$ cat config.mk
export PLATFORM = ihp-sg13g2
export DESIGN_NAME = neuron_layer_sequencer_flat
export DESIGN_NICKNAME = d
export VERILOG_FILES = /design/src/rtl/neuron_layer_sequencer_if.sv /design/src/rtl/neuron_layer_sequencer.sv /design/src/flat_wrapper.sv
export SDC_FILE = /design/constraint.sdc
export NUM_CORES = 1
export LEC_CHECK = 0
export ABC_AREA = 1
export BUFFER_PORTS_ARGS = -buffer_cell sg13g2_buf_1
export CAP_MARGIN = 20
export CORE_MARGIN = 20
export CORE_UTILIZATION = 49
export CTS_CLUSTER_DIAMETER = 150
export DETAILED_ROUTE_END_ITERATION = 10
export GPL_ROUTABILITY_DRIVEN = 0
export PLACE_DENSITY_LB_ADDON = 0.1
export SYNTH_ARGS = -nofsm -noshare
export SYNTH_HDL_FRONTEND = slang
export SYNTH_SLANG_ARGS = --single-unit
$ cat constraint.sdc
create_clock -name clk -period 1.44 [get_ports clk]
set_input_delay 0.144 -clock clk [delete_from_list [all_inputs] [get_ports clk]]
set_output_delay 0.144 -clock clk [all_outputs]
set_load 0.1 [all_outputs]
$ cat src/rtl/neuron_layer_sequencer_if.sv
// Handshake and data bundle between a layer controller, the weight/bias ROM,
// a single neuron engine and the neuron_layer_sequencer that drives them.
interface neuron_layer_sequencer_if #(
   parameter int N_NEURONS = 4,
   parameter int ADDR_W    = 2
);
   logic                   start_layer;
   logic [63:0]            layer_inp;
   logic [ADDR_W-1:0]      w_addr;
   logic [63:0]            w_data;
   logic [7:0]             b_data;
   logic                   neuron_start;
   logic [63:0]            neuron_w;
   logic [63:0]            neuron_inp;
   logic [7:0]             neuron_bias;
   logic                   neuron_finish;
   logic [7:0]             neuron_out;
   logic [8*N_NEURONS-1:0] layer_out;
   logic                   layer_done;
   logic                   busy;
   logic                   timeout;

   // Environment side: controller, ROM and neuron engine
   modport master (
      output start_layer, layer_inp, w_data, b_data, neuron_finish, neuron_out,
      input  w_addr, neuron_start, neuron_w, neuron_inp, neuron_bias,
             layer_out, layer_done, busy, timeout
   );

   // Sequencer side
   modport slave (
      input  start_layer, layer_inp, w_data, b_data, neuron_finish, neuron_out,
      output w_addr, neuron_start, neuron_w, neuron_inp, neuron_bias,
             layer_out, layer_done, busy, timeout
   );
endinterface

$ cat src/rtl/neuron_layer_sequencer.sv
// Runs one neural-network layer by time-multiplexing a single neuron engine:
// for each neuron index it fetches weights/bias from a synchronous ROM,
// starts the neuron, waits (with a watchdog) for its result and stores it in
// the corresponding layer_out slot.
module neuron_layer_sequencer #(
   parameter int N_NEURONS = 4,
   parameter int ADDR_W    = 2,
   parameter int TIMEOUT   = 255
) (
   input logic                     clk,
   input logic                     rst,
   neuron_layer_sequencer_if.slave bus
);

   localparam int WD_W = $clog2(TIMEOUT + 1);
   localparam logic [ADDR_W-1:0] IDX_LAST = ADDR_W'(N_NEURONS - 1);
   localparam logic [WD_W-1:0]   WD_LAST  = WD_W'(TIMEOUT - 1);

   typedef enum logic [2:0] {
      S_IDLE,
      S_FETCH,
      S_LOAD,
      S_START,
      S_WAIT,
      S_DONE
   } state_t;

   state_t                 state;
   state_t                 state_nxt;
   logic [ADDR_W-1:0]      idx;
   logic [WD_W-1:0]        wd;
   logic                   idx_last;
   logic                   wd_expired;

   logic [63:0]            neuron_w_q;
   logic [63:0]            neuron_inp_q;
   logic [7:0]             neuron_bias_q;
   logic [8*N_NEURONS-1:0] layer_out_q;
   logic                   neuron_start_q;
   logic                   layer_done_q;
   logic                   busy_q;
   logic                   timeout_q;

   assign idx_last   = (idx == IDX_LAST);
   // wd counts finish-less WAIT cycles already spent; the current one is the last allowed
   assign wd_expired = (wd == WD_LAST);

   assign bus.w_addr       = idx;
   assign bus.neuron_w     = neuron_w_q;
   assign bus.neuron_inp   = neuron_inp_q;
   assign bus.neuron_bias  = neuron_bias_q;
   assign bus.layer_out    = layer_out_q;
   assign bus.neuron_start = neuron_start_q;
   assign bus.layer_done   = layer_done_q;
   assign bus.busy         = busy_q;
   assign bus.timeout      = timeout_q;

   // State register
   always_ff @(posedge clk or negedge rst) begin
      if (!rst) state <= S_IDLE;
      else      state <= state_nxt;
   end

   // Next-state logic: one pass FETCH-LOAD-START-WAIT per neuron, then DONE
   always_comb begin
      state_nxt = state;
      unique case (state)
         S_IDLE:  if (bus.start_layer) state_nxt = S_FETCH;
         S_FETCH: state_nxt = S_LOAD;
         S_LOAD:  state_nxt = S_START;
         S_START: state_nxt = S_WAIT;
         S_WAIT: begin
            if (bus.neuron_finish) state_nxt = idx_last ? S_DONE : S_FETCH;
            else if (wd_expired)   state_nxt = S_DONE;
         end
         S_DONE:  state_nxt = S_IDLE;
         default: state_nxt = S_IDLE;
      endcase
   end

   // Datapath: index, watchdog, operand capture, result slots, error flag
   always_ff @(posedge clk or negedge rst) begin
      if (!rst) begin
         idx           <= '0;
         wd            <= '0;
         neuron_w_q    <= '0;
         neuron_inp_q  <= '0;
         neuron_bias_q <= '0;
         layer_out_q   <= '0;
         timeout_q     <= 1'b0;
      end else begin
         unique case (state)
            S_IDLE: begin
               if (bus.start_layer) begin
                  neuron_inp_q <= bus.layer_inp;
                  idx          <= '0;
                  timeout_q    <= 1'b0;
               end
            end
            S_LOAD: begin
               neuron_w_q    <= bus.w_data;
               neuron_bias_q <= bus.b_data;
            end
            S_START: wd <= '0;
            S_WAIT: begin
               if (bus.neuron_finish) begin
                  for (int unsigned i = 0; i < N_NEURONS; i++) begin
                     if (idx == ADDR_W'(i)) layer_out_q[8*i +: 8] <= bus.neuron_out;
                  end
                  if (!idx_last) idx <= idx + 1'b1;
               end else if (wd_expired) begin
                  timeout_q <= 1'b1;
               end else begin
                  wd <= wd + 1'b1;
               end
            end
            default: ;
         endcase
      end
   end

   // Status strobes are registered from the next state so they align with it
   always_ff @(posedge clk or negedge rst) begin
      if (!rst) begin
         neuron_start_q <= 1'b0;
         layer_done_q   <= 1'b0;
         busy_q         <= 1'b0;
      end else begin
         neuron_start_q <= (state_nxt == S_START);
         layer_done_q   <= (state_nxt == S_DONE);
         busy_q         <= (state_nxt != S_IDLE);
      end
   end

endmodule

$ cat src/flat_wrapper.sv
// flat-port wrapper written by rule: the top's interface ports become plain ports
module neuron_layer_sequencer_flat 
#(
   parameter int N_NEURONS = 4,
   parameter int ADDR_W    = 2,
   parameter int TIMEOUT   = 255
)
  (clk, rst, bus_start_layer, bus_layer_inp, bus_w_data, bus_b_data, bus_neuron_finish, bus_neuron_out, bus_w_addr, bus_neuron_start, bus_neuron_w, bus_neuron_inp, bus_neuron_bias, bus_layer_out, bus_layer_done, bus_busy, bus_timeout);
  neuron_layer_sequencer_if #(.N_NEURONS(N_NEURONS), .ADDR_W(ADDR_W)) bus_i ();
  input logic clk;
  input logic rst;
  input wire logic [$bits(bus_i.start_layer)-1:0] bus_start_layer;
  input wire logic [$bits(bus_i.layer_inp)-1:0] bus_layer_inp;
  input wire logic [$bits(bus_i.w_data)-1:0] bus_w_data;
  input wire logic [$bits(bus_i.b_data)-1:0] bus_b_data;
  input wire logic [$bits(bus_i.neuron_finish)-1:0] bus_neuron_finish;
  input wire logic [$bits(bus_i.neuron_out)-1:0] bus_neuron_out;
  output wire logic [$bits(bus_i.w_addr)-1:0] bus_w_addr;
  output wire logic [$bits(bus_i.neuron_start)-1:0] bus_neuron_start;
  output wire logic [$bits(bus_i.neuron_w)-1:0] bus_neuron_w;
  output wire logic [$bits(bus_i.neuron_inp)-1:0] bus_neuron_inp;
  output wire logic [$bits(bus_i.neuron_bias)-1:0] bus_neuron_bias;
  output wire logic [$bits(bus_i.layer_out)-1:0] bus_layer_out;
  output wire logic [$bits(bus_i.layer_done)-1:0] bus_layer_done;
  output wire logic [$bits(bus_i.busy)-1:0] bus_busy;
  output wire logic [$bits(bus_i.timeout)-1:0] bus_timeout;
  assign bus_i.start_layer = bus_start_layer;
  assign bus_i.layer_inp = bus_layer_inp;
  assign bus_i.w_data = bus_w_data;
  assign bus_i.b_data = bus_b_data;
  assign bus_i.neuron_finish = bus_neuron_finish;
  assign bus_i.neuron_out = bus_neuron_out;
  assign bus_w_addr = bus_i.w_addr;
  assign bus_neuron_start = bus_i.neuron_start;
  assign bus_neuron_w = bus_i.neuron_w;
  assign bus_neuron_inp = bus_i.neuron_inp;
  assign bus_neuron_bias = bus_i.neuron_bias;
  assign bus_layer_out = bus_i.layer_out;
  assign bus_layer_done = bus_i.layer_done;
  assign bus_busy = bus_i.busy;
  assign bus_timeout = bus_i.timeout;
  neuron_layer_sequencer #(.N_NEURONS(N_NEURONS), .ADDR_W(ADDR_W), .TIMEOUT(TIMEOUT)) u_core (.clk(clk), .rst(rst), .bus(bus_i));
endmodule
==> out/results.md, run 1 <==
| Parameter | Value | Unit |
|---|---|---|
| Antenna diodes | 0 | - |
| Critical path type | register to register | - |
| Transition time at the pin with the least slew margin | 0.472 | ns |
| Largest fanout on the critical path | 8 | - |
| Max-slew headroom at the worst pin | 81.2 | % |
| Switching power | 12.8 | mW |
| Layout-stage area growth over the synthesis result | 49.0 | % |
| Leakage dissipation | 595 | nW |
| Clock tree from TritonCTS | built | - |
| Nets | 1226 | - |
| Pre-Repair DR Iteration Count | 4 | - |
| Die outline height | 204 | µm |
| Portion of total power attributed to sequential cells | 38.4 | % |
| Combinational share of power | 44.9 | % |
| Worst voltage drop across the vdd grid | 17.6 | mV |
| Core Box Area | 26000 | µm² |
| Worst Clk Skew | 0.00464 | ns |
| Master cell of the clock root buffer | buf_8 | - |
| Unrepaired setup endpoints after global routing | no | - |
| Initial drt markers | 286 | - |
| Cell area after technology mapping | 13200 | µm² |
| Final setup violation count | 0 | - |
| Design internal power | 16.5 | mW |
| Number of hold-slack violations in the final timing report | 0 | - |
| DR vias/cell | 5.61 | - |
| Die X-Extent | 204 | µm |
| Cells after synthesis | 519 | - |
| Clk pwr share | 16.8 | % |
| Die ar. | 41600 | µm² |
| Vias | 6079 | - |
| DRT antenna net count | 0 | - |
| Hold WC Path Type | input port to register | - |
| Number of library cell types mapped by synthesis | 24 | - |
| Largest net degree at the start of global routing | 17 | - |
| WL/cell | 33.7 | µm |
| Clock Tree Buf Depth | 3 | - |
| Count of buffers inserted at the top-level ports | 321 | - |
| Row count | 42 | - |
| Tap cells | 0 | - |
| Startpoint Class | register | - |
| Number of max-fanout violations in the final report | 1 | - |
| Starting density of the core | 50.7 | % |
| P per Cell Area | 1490 | nW/µm² |
| Required time worst endpoint | 1.69 | ns |
| CTS clock-pin slew for the worst setup and hold paths | 0.03 | ns |
| Fraction of layout instances using a drive strength above 1 | 6.74 | % |
| Global routing usage summed across all routing layers | 11.4 | % |
| Post-synthesis net count | 667 | - |
| # clock sinks | 185 | - |
| Arrival time at the worst endpoint | 1.48 | ns |
| Boundary pin count | 322 | - |
| Fraction of power spent switching nets | 43.6 | % |
| Global-route wire length before repair | 53.0 | mm |
| Setup TNS after final layout | 0 | ns |
| Top cell type's share of synthesized area | 68.8 | % |
| Register area share after synthesis | 68.8 | % |
| Total power consumption of the routed design | 29.3 | mW |
| Total of flip-flops plus latches after synthesis | 185 | - |
| Via count of the first global-routing pass | 6540 | - |
| Final routed DRC violation total | 0 | - |
| Initial antenna violation count | 0 | - |
| Total of warnings raised by yosys | 1 | - |
| Sort of element at the end of the critical path | register | - |
| Max-capacitance violation count | 0 | - |
| Violations in the final reports | max-fanout violations | - |
| Mean Syn Cell Area | 25.4 | µm² |
| Latest clock arrival within the worst-skew pair | 0.37 | ns |
| Routed wire length | 36.5 | mm |
| Peak clock frequency supported by timing | 0.816 | GHz |
| # H-tree levels | 5 | - |
| Shortest period the worst path allows | 1.23 | ns |
| Top area cells in the synthesized netlist | dfrbpq_1 (69%), mux2_1 (19%), nand2_1 (3.9%) | - |
| Clock buffers created by TritonCTS | 49 | - |
| Max-slew violation total from the final report | 0 | - |
| Biggest area consumer among synthesized cells | dfrbpq_1 | - |
| Final clock period utilization by the worst path | 85.1 | % |
| Outcome | finished with violations | - |
| Total grt overflow | 0 | - |
| Post-DP HPWL | 25.5 | mm |
cell usage after synthesis:
library cell / instances
dfrbpq_1: 185
mux2_1: 136
nand2_1: 70
o21ai_1: 35
inv_1: 22
buf_1: 14
nor2_1: 13
a21oi_1: 7
nand3_1: 7
buf_4: 5
nand2_2: 3
nand2b_1: 3
nand3b_1: 3
nor3_1: 3
buf_2: 2
nor2_2: 2
nor2b_1: 2
a21oi_2: 1
and2_1: 1
buf_16: 1
buf_8: 1
inv_2: 1
nand4_1: 1
xnor2_1: 1
flip-flops by register name (all words and copies together) (netlist names), 2 cells and up:
name / cells
u_core.bus.neuron_bias: 8
u_core.bus.neuron_inp: 64
u_core.bus.w_addr: 2
u_core.bus.layer_out: 32
u_core.bus.neuron_w: 64
u_core.state: 3
u_core.wd: 8
cell families after synthesis:
group,share of synthesized area [%]
flops,68.8
mux,18.7
buf+inv,2.95
xor+xnor,0.110
compound gates,3.00
simple gates,6.46
cells in the final DEF, fill, tap and decap left out, drive strengths merged:
cell         instances
o21ai               35
mux2               136
a21oi                8
nand3b               3
xnor2                1
nor2                15
buf                444
dfrbpq             185
nand2               73
inv                 30
nand4                1
nor3                 3
nand2b               3
nor2b                2
nand3                7
dlygate4sd3        136
and2                 1
per-stage QoR:
step           hold WS [ns]  setup WS [ns]  utilization (%)  std cells  area (µm²)
5_1_grt             0.00819          0.154             75.6       1083       19600
3_5_place_dp          0.281          0.244             61.1        891       15900
2_1_floorplan         0.241          0.307                -        519       13200
4_1_cts              0.0105          0.238             75.6       1083       19600
3_3_place_gp          0.278          0.299             61.1        891       15900
6_report             0.0256          0.215             75.6       1083       19600
layer usage:
layer | global-route usage (%) | vias to the layer above | wire (µm)
Metal4 | 0.265 | 0 | 669
Metal2 | 29.7 | 2944 | 20100
Metal3 | 17.2 | 90 | 15800
Metal5 | 0 | - | 0
Metal1 | - | 3045 | -
critical path: stages (launching register included):
cell      delay, ns
dfrbpq_1       0.23
inv_1          0.06
nand3_1        0.04
buf_2          0.10
buf_1          0.18
buf_1          0.27
mux2_1         0.22
timing repair:
item / in CTS / in global routing
setup endpoints to repair: 0 / 0
gates resized for setup: 0 / 0
hold buffers: 136 / 0
setup buffers: 0 / 0
hold endpoints to repair: 136 / 0
final timing paths:
path / start / slack, ns / end / depth (start not counted)
worst max-delay path: u_core.state[2]$_DFF_PN0_ / 0.21 / u_core.bus.neuron_inp[57]$_DFFE_PN0P_ / 6
worst min-delay path: bus_neuron_out[5] / 0.03 / u_core.bus.layer_out[13]$_DFFE_PN0P_ / 3
worst max register to register: u_core.state[2]$_DFF_PN0_ / 0.21 / u_core.bus.neuron_inp[57]$_DFFE_PN0P_ / 6
worst min register to register: u_core.bus.layer_out[2]$_DFFE_PN0P_ / 0.29 / u_core.bus.layer_out[2]$_DFFE_PN0P_ / 2
max in group asynchronous: rst / 0.79 / u_core.bus.neuron_w[20]$_DFFE_PN0P_ / 4
min in group asynchronous: rst / 0.21 / u_core.wd[2]$_DFFE_PN0P_ / 2
power by group through the flow:
stage / clock network [mW] / logic [mW] / registers (mW)
finish: 4.91 / 13.1 / 11.2
global route: 5.14 / 13.6 / 11.4
CTS: 4.92 / 13.1 / 11.2
detailed placement: 0 / 12.8 / 11.2
global placement: 0 / 12.7 / 11.2
floorplan: 0 / 2.54 / 19.1
cell type report:
type / instances / area (µm²)
Clock buffer: 49 / 1500
Clock inverter: 7 / 38.1
Fill cell: 953 / 6350
Inverter: 23 / 127
Multi-Input combinational cell: 288 / 3730
Sequential cell: 185 / 9060
Timing Repair Buffer: 531 / 5180
No activity file was read; power rests on OpenSTA's default activity.
==> inputs of run 2 (changes only) <==
- CTS_BUF_LIST: not set -> sg13g2_buf_16
- PLACE_DENSITY: not set -> 0.83
- PLACE_DENSITY_LB_ADDON: 0.1 -> not set
==> run 2 against run 1 <==
Effect of this change: the run still ends with max-fanout violations unresolved; flip-flop and latch count unchanged; setup slack got worse by 0.0019 ns; worst hold slack better by 0.019 ns; critical endpoint is now u_core.bus.neuron_w[29]$_DFFE_PN0P_; largest power group unchanged.
==> out/results.md, run 2 (same netlist as run 1, synthesis figures left out) <==
| Parameter | Value | Unit | vs previous |
|---|---|---|---|
| Largest fanout on the critical path | 7 | - | -1 |
| Transition time at the pin with the least slew margin | 0.483 | ns | +0.0112 ns |
| Number of placed instances with taps included | 893 | - | +0.22% |
| Sum of routed wire segments on Metal2 | 18.3 | mm | -8.8% |
| Routed wire length | 33.9 | mm | -7.2% |
| Tap cells | 0 | - | unchanged |
| Post-CTS setup buffer count | 0 | - | unchanged |
| Latest clock arrival within the worst-skew pair | 0.29 | ns | -0.08 ns |
| Boundary pin count | 322 | - | unchanged |
| Cts repair resizes | 0 | - | unchanged |
| Max-slew headroom at the worst pin | 80.7 | % | -0.45 points |
| Switching power | 13.1 | mW | +2.3% |
| Max-capacitance violation count | 0 | - | unchanged |
| DRT antenna net count | 0 | - | unchanged |
| Number of buffers added to fix hold violations after cts | 0 | - | -100% |
| Starting density of the core | 50.7 | % | unchanged |
| Fraction of layout instances using a drive strength above 1 | 7.80 | % | +1.1 points |
| Hold WC Path Type | input port to register | - |  |
| Global-route wire length before repair | 48.0 | mm | -9.3% |
| Largest net degree at the start of global routing | 17 | - | unchanged |
| Final setup violation count | 0 | - | unchanged |
| Max-slew violation total from the final report | 0 | - | unchanged |
| Portion of total power attributed to sequential cells | 36.3 | % | -2.1 points |
| Number of max-fanout violations in the final report | 1 | - | unchanged |
| Clock tree from TritonCTS | built | - |  |
| Top library cells by usage in the layout, fill and taps aside | buf_1 (379), dfrbpq_1 (185), mux2_1 (136) | - |  |
| Vias | 5375 | - | -12% |
| Initial drt markers | 271 | - | -5.2% |
| Pre-Repair DR Iteration Count | 4 | - | unchanged |
| CTS clock-pin slew for the worst setup and hold paths | 0.02 | ns | about the same |
| Global routing usage summed across all routing layers | 10.6 | % | -0.85 points |
| Detail Route Metal3 WL | 15.2 | mm | -3.7% |
| Clk pwr share | 22.0 | % | +5.2 points |
| P per Cell Area | 1710 | nW/µm² | +15% |
| Sort of element at the end of the critical path | register | - |  |
| DR vias/cell | 5.66 | - | +0.90% |
| Count of buffers inserted at the top-level ports | 321 | - | unchanged |
| Combinational share of power | 41.7 | % | -3.2 points |
| Footprint of the flip-flops and latches | 9060 | µm² | unchanged |
| Clock buffers created by TritonCTS | 49 | - | unchanged |
| Peak clock frequency supported by timing | 0.815 | GHz | -0.15% |
| Clock Tree Buf Depth | 3 | - | unchanged |
| Row count | 42 | - | unchanged |
| Initial antenna violation count | 0 | - | unchanged |
| Shortest period the worst path allows | 1.23 | ns | +0.00188 ns |
| Worst Clk Skew | 0.00689 | ns | +0.00225 ns |
| Via count of the first global-routing pass | 5572 | - | -15% |
| Die ar. | 41600 | µm² | unchanged |
| Metal4 layer wire length in the routed design | 400 | µm | -40% |
| Required time worst endpoint | 1.60 | ns | -0.09 ns |
| Leading cell type in the layout, fill and taps excluded | buf_1 | - |  |
| Number of hold-slack violations in the final timing report | 0 | - | unchanged |
| Unrepaired setup endpoints after global routing | no | - |  |
| Total grt overflow | 0 | - | unchanged |
| Leakage dissipation | 665 | nW | +12% |
| Layout-stage area growth over the synthesis result | 37.6 | % |  |
| Critical path type | register to register | - |  |
| Fraction of power spent switching nets | 42.0 | % | -1.5 points |
| Arrival time at the worst endpoint | 1.39 | ns | -0.09 ns |
| Worst voltage drop across the vdd grid | 20.8 | mV | +18% |
| Outcome | finished with violations | - |  |
| Area used by multi-input combinational logic | 3730 | µm² | unchanged |
| Die outline height | 204 | µm | unchanged |
| # clock sinks | 185 | - | unchanged |
| Post-DP HPWL | 25.5 | mm | +0.29% |
| Number of fillers in the final layout | 1039 | - | +9.0% |
| Master cell of the clock root buffer | buf_16 | - |  |
| Final routed DRC violation total | 0 | - | unchanged |
| Uppermost signal routing layer after detailed routing | Metal4 | - |  |
| Antenna diodes | 0 | - | unchanged |
| Final instance count without filler cells | 949 | - | -12% |
| Core Box Area | 26000 | µm² | unchanged |
| Die X-Extent | 204 | µm | unchanged |
| Nets | 1092 | - | -11% |
| Final clock period utilization by the worst path | 85.2 | % | +0.13 points |
| # H-tree levels | 5 | - | unchanged |
| Design internal power | 18.0 | mW | +9.0% |
| Violations in the final reports | max-fanout violations | - |  |
| Setup TNS after final layout | 0 | ns | unchanged |
| Startpoint Class | register | - |  |
| WL/cell | 35.7 | µm | +5.9% |
## run 2: cell types whose count changed in the layout (fill, tap and decap cells not counted)
cell	delta
buf_2	+2
dlygate4sd3_1	-136
buf_1	+1
buf_4	+1
buf_8	-35
buf_16	+33
## run 2: cell type report
cell class	instances	share of cell area, %
Timing Repair Buffer	397	16.3
Sequential cell	185	50.0
Inverter	23	0.701
Multi-Input combinational cell	288	20.6
Clock buffer	49	12.3
Clock inverter	7	0.210
## run 2: per-stage QoR
| stage | cell area [µm²] | setup WS (ns) | hold slack [ns] | total power, mW | utilization [%] |
|---|---|---|---|---|---|
| CTS | 18100 | 0.204 | 0.0217 | 31.1 | 69.8 |
| global route | 18100 | 0.103 | 0.0218 | 31.8 | 69.8 |
| floorplan | 13200 | 0.307 | 0.241 | 21.6 | - |
| global placement | 15900 | 0.265 | 0.278 | 23.8 | 61.1 |
| detailed placement | 15900 | 0.205 | 0.282 | 24.0 | 61.1 |
| finish | 18100 | 0.213 | 0.0446 | 31.1 | 69.8 |
## run 2: power by group through the flow
stage                     logic, mW  registers, mW  clock network (mW)
final                          13.0           11.3                6.83
after detailed placement       12.8           11.2                   0
after global placement         12.7           11.2                   0
after CTS                      13.0           11.3                6.85
after global routing           13.3           11.4                7.07
after floorplan                2.54           19.1                   0
## run 2: final timing paths
path	slack, ns	start	endpoint	cells past startpoint
setup / recovery	0.21	u_core.state[2]$_DFF_PN0_	u_core.bus.neuron_w[29]$_DFFE_PN0P_	5
hold / removal	0.04	bus_layer_inp[50]	u_core.bus.neuron_inp[50]$_DFFE_PN0P_	2
setup reg to reg	0.21	u_core.state[2]$_DFF_PN0_	u_core.bus.neuron_w[29]$_DFFE_PN0P_	5
hold reg to reg	0.28	u_core.bus.layer_out[19]$_DFFE_PN0P_	u_core.bus.layer_out[19]$_DFFE_PN0P_	2
max in group asynchronous	0.75	rst	u_core.bus.neuron_w[1]$_DFFE_PN0P_	4
min in group asynchronous	0.26	rst	u_core.bus.neuron_w[4]$_DFFE_PN0P_	3
## run 2: critical path, cell delays in order (launching register included)
cell,delay [ns]
dfrbpq_1,0.21
inv_1,0.06
nand3_1,0.28
buf_2,0.19
buf_1,0.18
mux2_1,0.19
## run 2: metal layers
metal	track usage, %	vias to the layer above
Metal5	0	-
Metal4	0.0741	0
Metal3	16.9	86
Metal2	26.5	2516
Metal1	-	2773
==> inputs of run 3 (changes only) <==
- CORE_MARGIN: 20 -> not set
- CORE_UTILIZATION: 49 -> 44
- PLACE_DENSITY: 0.83 -> 0.79
- clock period: 1.44 -> 1.1 ns (I/O delays scaled with it)
==> run 3 against run 2 <==
Effect of this change: the run still ends with max-fanout violations unresolved; clock skew about the same; register-to-register slack worse by 0.18 ns; clock power up 31%; critical path depth up 2; via count up 8.5%; wire length about the same; cell count up 9.5%; count of clock-buffer cells in the layout unchanged; final area up 8.9%.
==> out/results.md, run 3 (same netlist as run 1, synthesis figures left out) <==
| Parameter | Value | Unit | vs previous |
|---|---|---|---|
| Die ar. | 43300 | µm² | +4.0% |
| Transition time at the pin with the least slew margin | 0.454 | ns | -0.0293 ns |
| Leading cell type in the layout, fill and taps excluded | buf_1 | - |  |
| Minimum setup slack after placement | -0.000191 | ns | -0.205 ns |
| # clock sinks | 185 | - | unchanged |
| Number of cells on the worst reg-to-reg path | 7 | - | +2 |
| Number of fillers in the final layout | 1183 | - | +14% |
| Top library cells by usage in the layout, fill and taps aside | buf_1 (339), dfrbpq_1 (183), mux2_1 (136) | - |  |
| Timing endpoint of the critical path | u_core.bus.layer_out[14]$_DFFE_PN0P_ | - |  |
| CTS clock-pin slew for the worst setup and hold paths | 0.02 | ns | about the same |
| Clock tree from TritonCTS | built | - |  |
| Clock Tree Buf Depth | 3 | - | unchanged |
| Layout Utilization | 67.2 | % | -2.6 points |
| Largest fanout on the critical path | 6 | - | -1 |
| Via count of the first global-routing pass | 6242 | - | +12% |
| Core Box Area | 29400 | µm² | +13% |
| Final worst-path setup slack | 0.0373 | ns | -0.175 ns |
| P per Cell Area | 2080 | nW/µm² | +21% |
| Final routed DRC violation total | 0 | - | unchanged |
| Nets | 1182 | - | +8.2% |
| Violations in the final reports | max-fanout violations | - |  |
| Shortest period the worst path allows | 1.06 | ns | -0.165 ns |
| Global routing usage summed across all routing layers | 10.2 | % | -0.38 points |
| Hold WC Path Type | input port to register | - |  |
| Global-route wire length before repair | 49.3 | mm | +2.7% |
| Startpoint Class | register | - |  |
| Vias | 5831 | - | +8.5% |
| Critical path type | register to register | - |  |
| Number of hold-slack violations in the final timing report | 0 | - | unchanged |
| Max-capacitance violation count | 0 | - | unchanged |
| Boundary pin count | 322 | - | unchanged |
| Latest clock arrival within the worst-skew pair | 0.29 | ns | about the same |
| Antenna diodes | 0 | - | unchanged |
| Largest net degree at the start of global routing | 17 | - | unchanged |
| Pre-Repair DR Iteration Count | 4 | - | unchanged |
| Peak clock frequency supported by timing | 0.941 | GHz | +15% |
| DR vias/cell | 5.61 | - | -0.91% |
| Required time worst endpoint | 1.25 | ns | -0.35 ns |
| Initial antenna violation count | 0 | - | unchanged |
| Area used by multi-input combinational logic | 3740 | µm² | +0.19% |
| Total placed instance area | 16100 | µm² | +1.7% |
| Tap cells | 0 | - | unchanged |
| Count of buffers inserted at the top-level ports | 321 | - | unchanged |
| Leakage dissipation | 817 | nW | +23% |
| End of the worst register-to-register path | u_core.bus.layer_out[14]$_DFFE_PN0P_ | - |  |
| Final design instance area without fill | 19700 | µm² | +8.9% |
| Outcome | finished with violations | - |  |
| # H-tree levels | 5 | - | unchanged |
| Sort of element at the end of the critical path | register | - |  |
| Final instance count without filler cells | 1039 | - | +9.5% |
| Initial drt markers | 253 | - | -6.6% |
| Clock buffers created by TritonCTS | 49 | - | unchanged |
| Launch instance of the worst register-to-register path | u_core.state[1]$_DFF_PN0_ | - |  |
| Number of max-fanout violations in the final report | 1 | - | unchanged |
| Unrepaired setup endpoints after global routing | yes | - |  |
| Final setup violation count | 0 | - | unchanged |
| Die X-Extent | 208 | µm | +2.0% |
| Master cell of the clock root buffer | buf_16 | - |  |
| Worst Clk Skew | 0.00643 | ns | -0.000460 ns |
| Layout-stage area growth over the synthesis result | 49.8 | % |  |
| Fraction of layout instances using a drive strength above 1 | 12.3 | % | +4.5 points |
| Routed wire length | 33.9 | mm | about the same |
| Number of placed instances with taps included | 901 | - | +0.90% |
| Max-slew violation total from the final report | 0 | - | unchanged |
| Arrival time at the worst endpoint | 1.21 | ns | -0.18 ns |
| Critical path startpoint | u_core.state[1]$_DFF_PN0_ | - |  |
| Starting density of the core | 44.8 | % | -5.9 points |
| Row count | 45 | - | +7.1% |
| Footprint of the flip-flops and latches | 9070 | µm² | about the same |
| Die outline height | 208 | µm | +2.0% |
| DRT antenna net count | 0 | - | unchanged |
| Total grt overflow | 0 | - | unchanged |
| Post-DP HPWL | 23.9 | mm | -6.3% |
| Max-slew headroom at the worst pin | 81.9 | % | +1.2 points |
| Worst Hold Margin | 0.0219 | ns | -0.0227 ns |
| Hold wc startpoint | bus_layer_inp[41] | - |  |
| Final clock period utilization by the worst path | 96.6 | % | +11 points |
| WL/cell | 32.6 | µm | -8.6% |
| R2R setup slack | 0.04 | ns | -0.18 ns |
| Worst voltage drop across the vdd grid | 23.9 | mV | +15% |
[run 3: cell count changes in the layout (fill, tap and decap cells not counted)]
| cell | delta |
|---|---|
| buf_1 | -40 |
| buf_2 | +35 |
| buf_4 | +9 |
| buf_8 | +6 |
| dfrbpq_1 | -2 |
| dfrbpq_2 | +2 |
| dlygate4sd3_1 | +80 |
| nand2_1 | -1 |
| nand2_2 | +1 |
| nor2_1 | -1 |
| nor2_2 | +1 |
[run 3: cell type report]
class / instances / share of cell area (%)
Sequential cell: 185 / 45.9
Timing Repair Buffer: 487 / 23.1
Multi-Input combinational cell: 288 / 18.9
Clock buffer: 49 / 11.3
Inverter: 23 / 0.643
Clock inverter: 7 / 0.193
[run 3: critical path, cell delays in order (launching register included)]
cell and delay [ns]:
dfrbpq_1 0.19, nor2_2 0.11, nand2_2 0.07, nor2_2 0.12, nand3_1 0.13, buf_4 0.11
buf_1 0.10, o21ai_1 0.10
[run 3: how the worst min path moves through the flow]
stage	endpoint	cells past startpoint
global placement	u_core.bus.layer_out[18]$_DFFE_PN0P_	2
CTS	u_core.bus.neuron_w[44]$_DFFE_PN0P_	2
detailed placement	u_core.bus.layer_out[10]$_DFFE_PN0P_	2
floorplan	u_core.bus.busy$_DFF_PN0_	0
global route	u_core.bus.neuron_inp[37]$_DFFE_PN0P_	2
finish	u_core.bus.neuron_inp[41]$_DFFE_PN0P_	2
[run 3: stage by stage]
stage / power, mW / setup TNS, ns
after floorplan: 28.3 / 0
after global placement: 31.5 / 0
after detailed placement: 31.7 / -0.000191
after CTS: 40.8 / 0
after global routing: 42.1 / -0.0175
final: 41.0 / 0
[run 3: timing repair]
item	4_1_cts	5_1_grt
hold buffers	76	4
endpoints found under the setup margin	7	29
pin swaps	1	3
gates resized for setup	1	7
setup buffers	0	2
endpoints found under the hold margin	76	4
[run 3: where the power goes]
group	internal [mW]	switching, mW	total [mW]
clock network	6.47	2.46	8.92
registers	13.6	1.16	14.7
logic	3.99	13.4	17.4
total	24.0	17.0	41.0
[run 3: metal layers]
metal	global-route usage [%]	wire, µm
Metal4	0.0205	441
Metal5	0	0
Metal2	25.7	18500
Metal3	16.1	14900
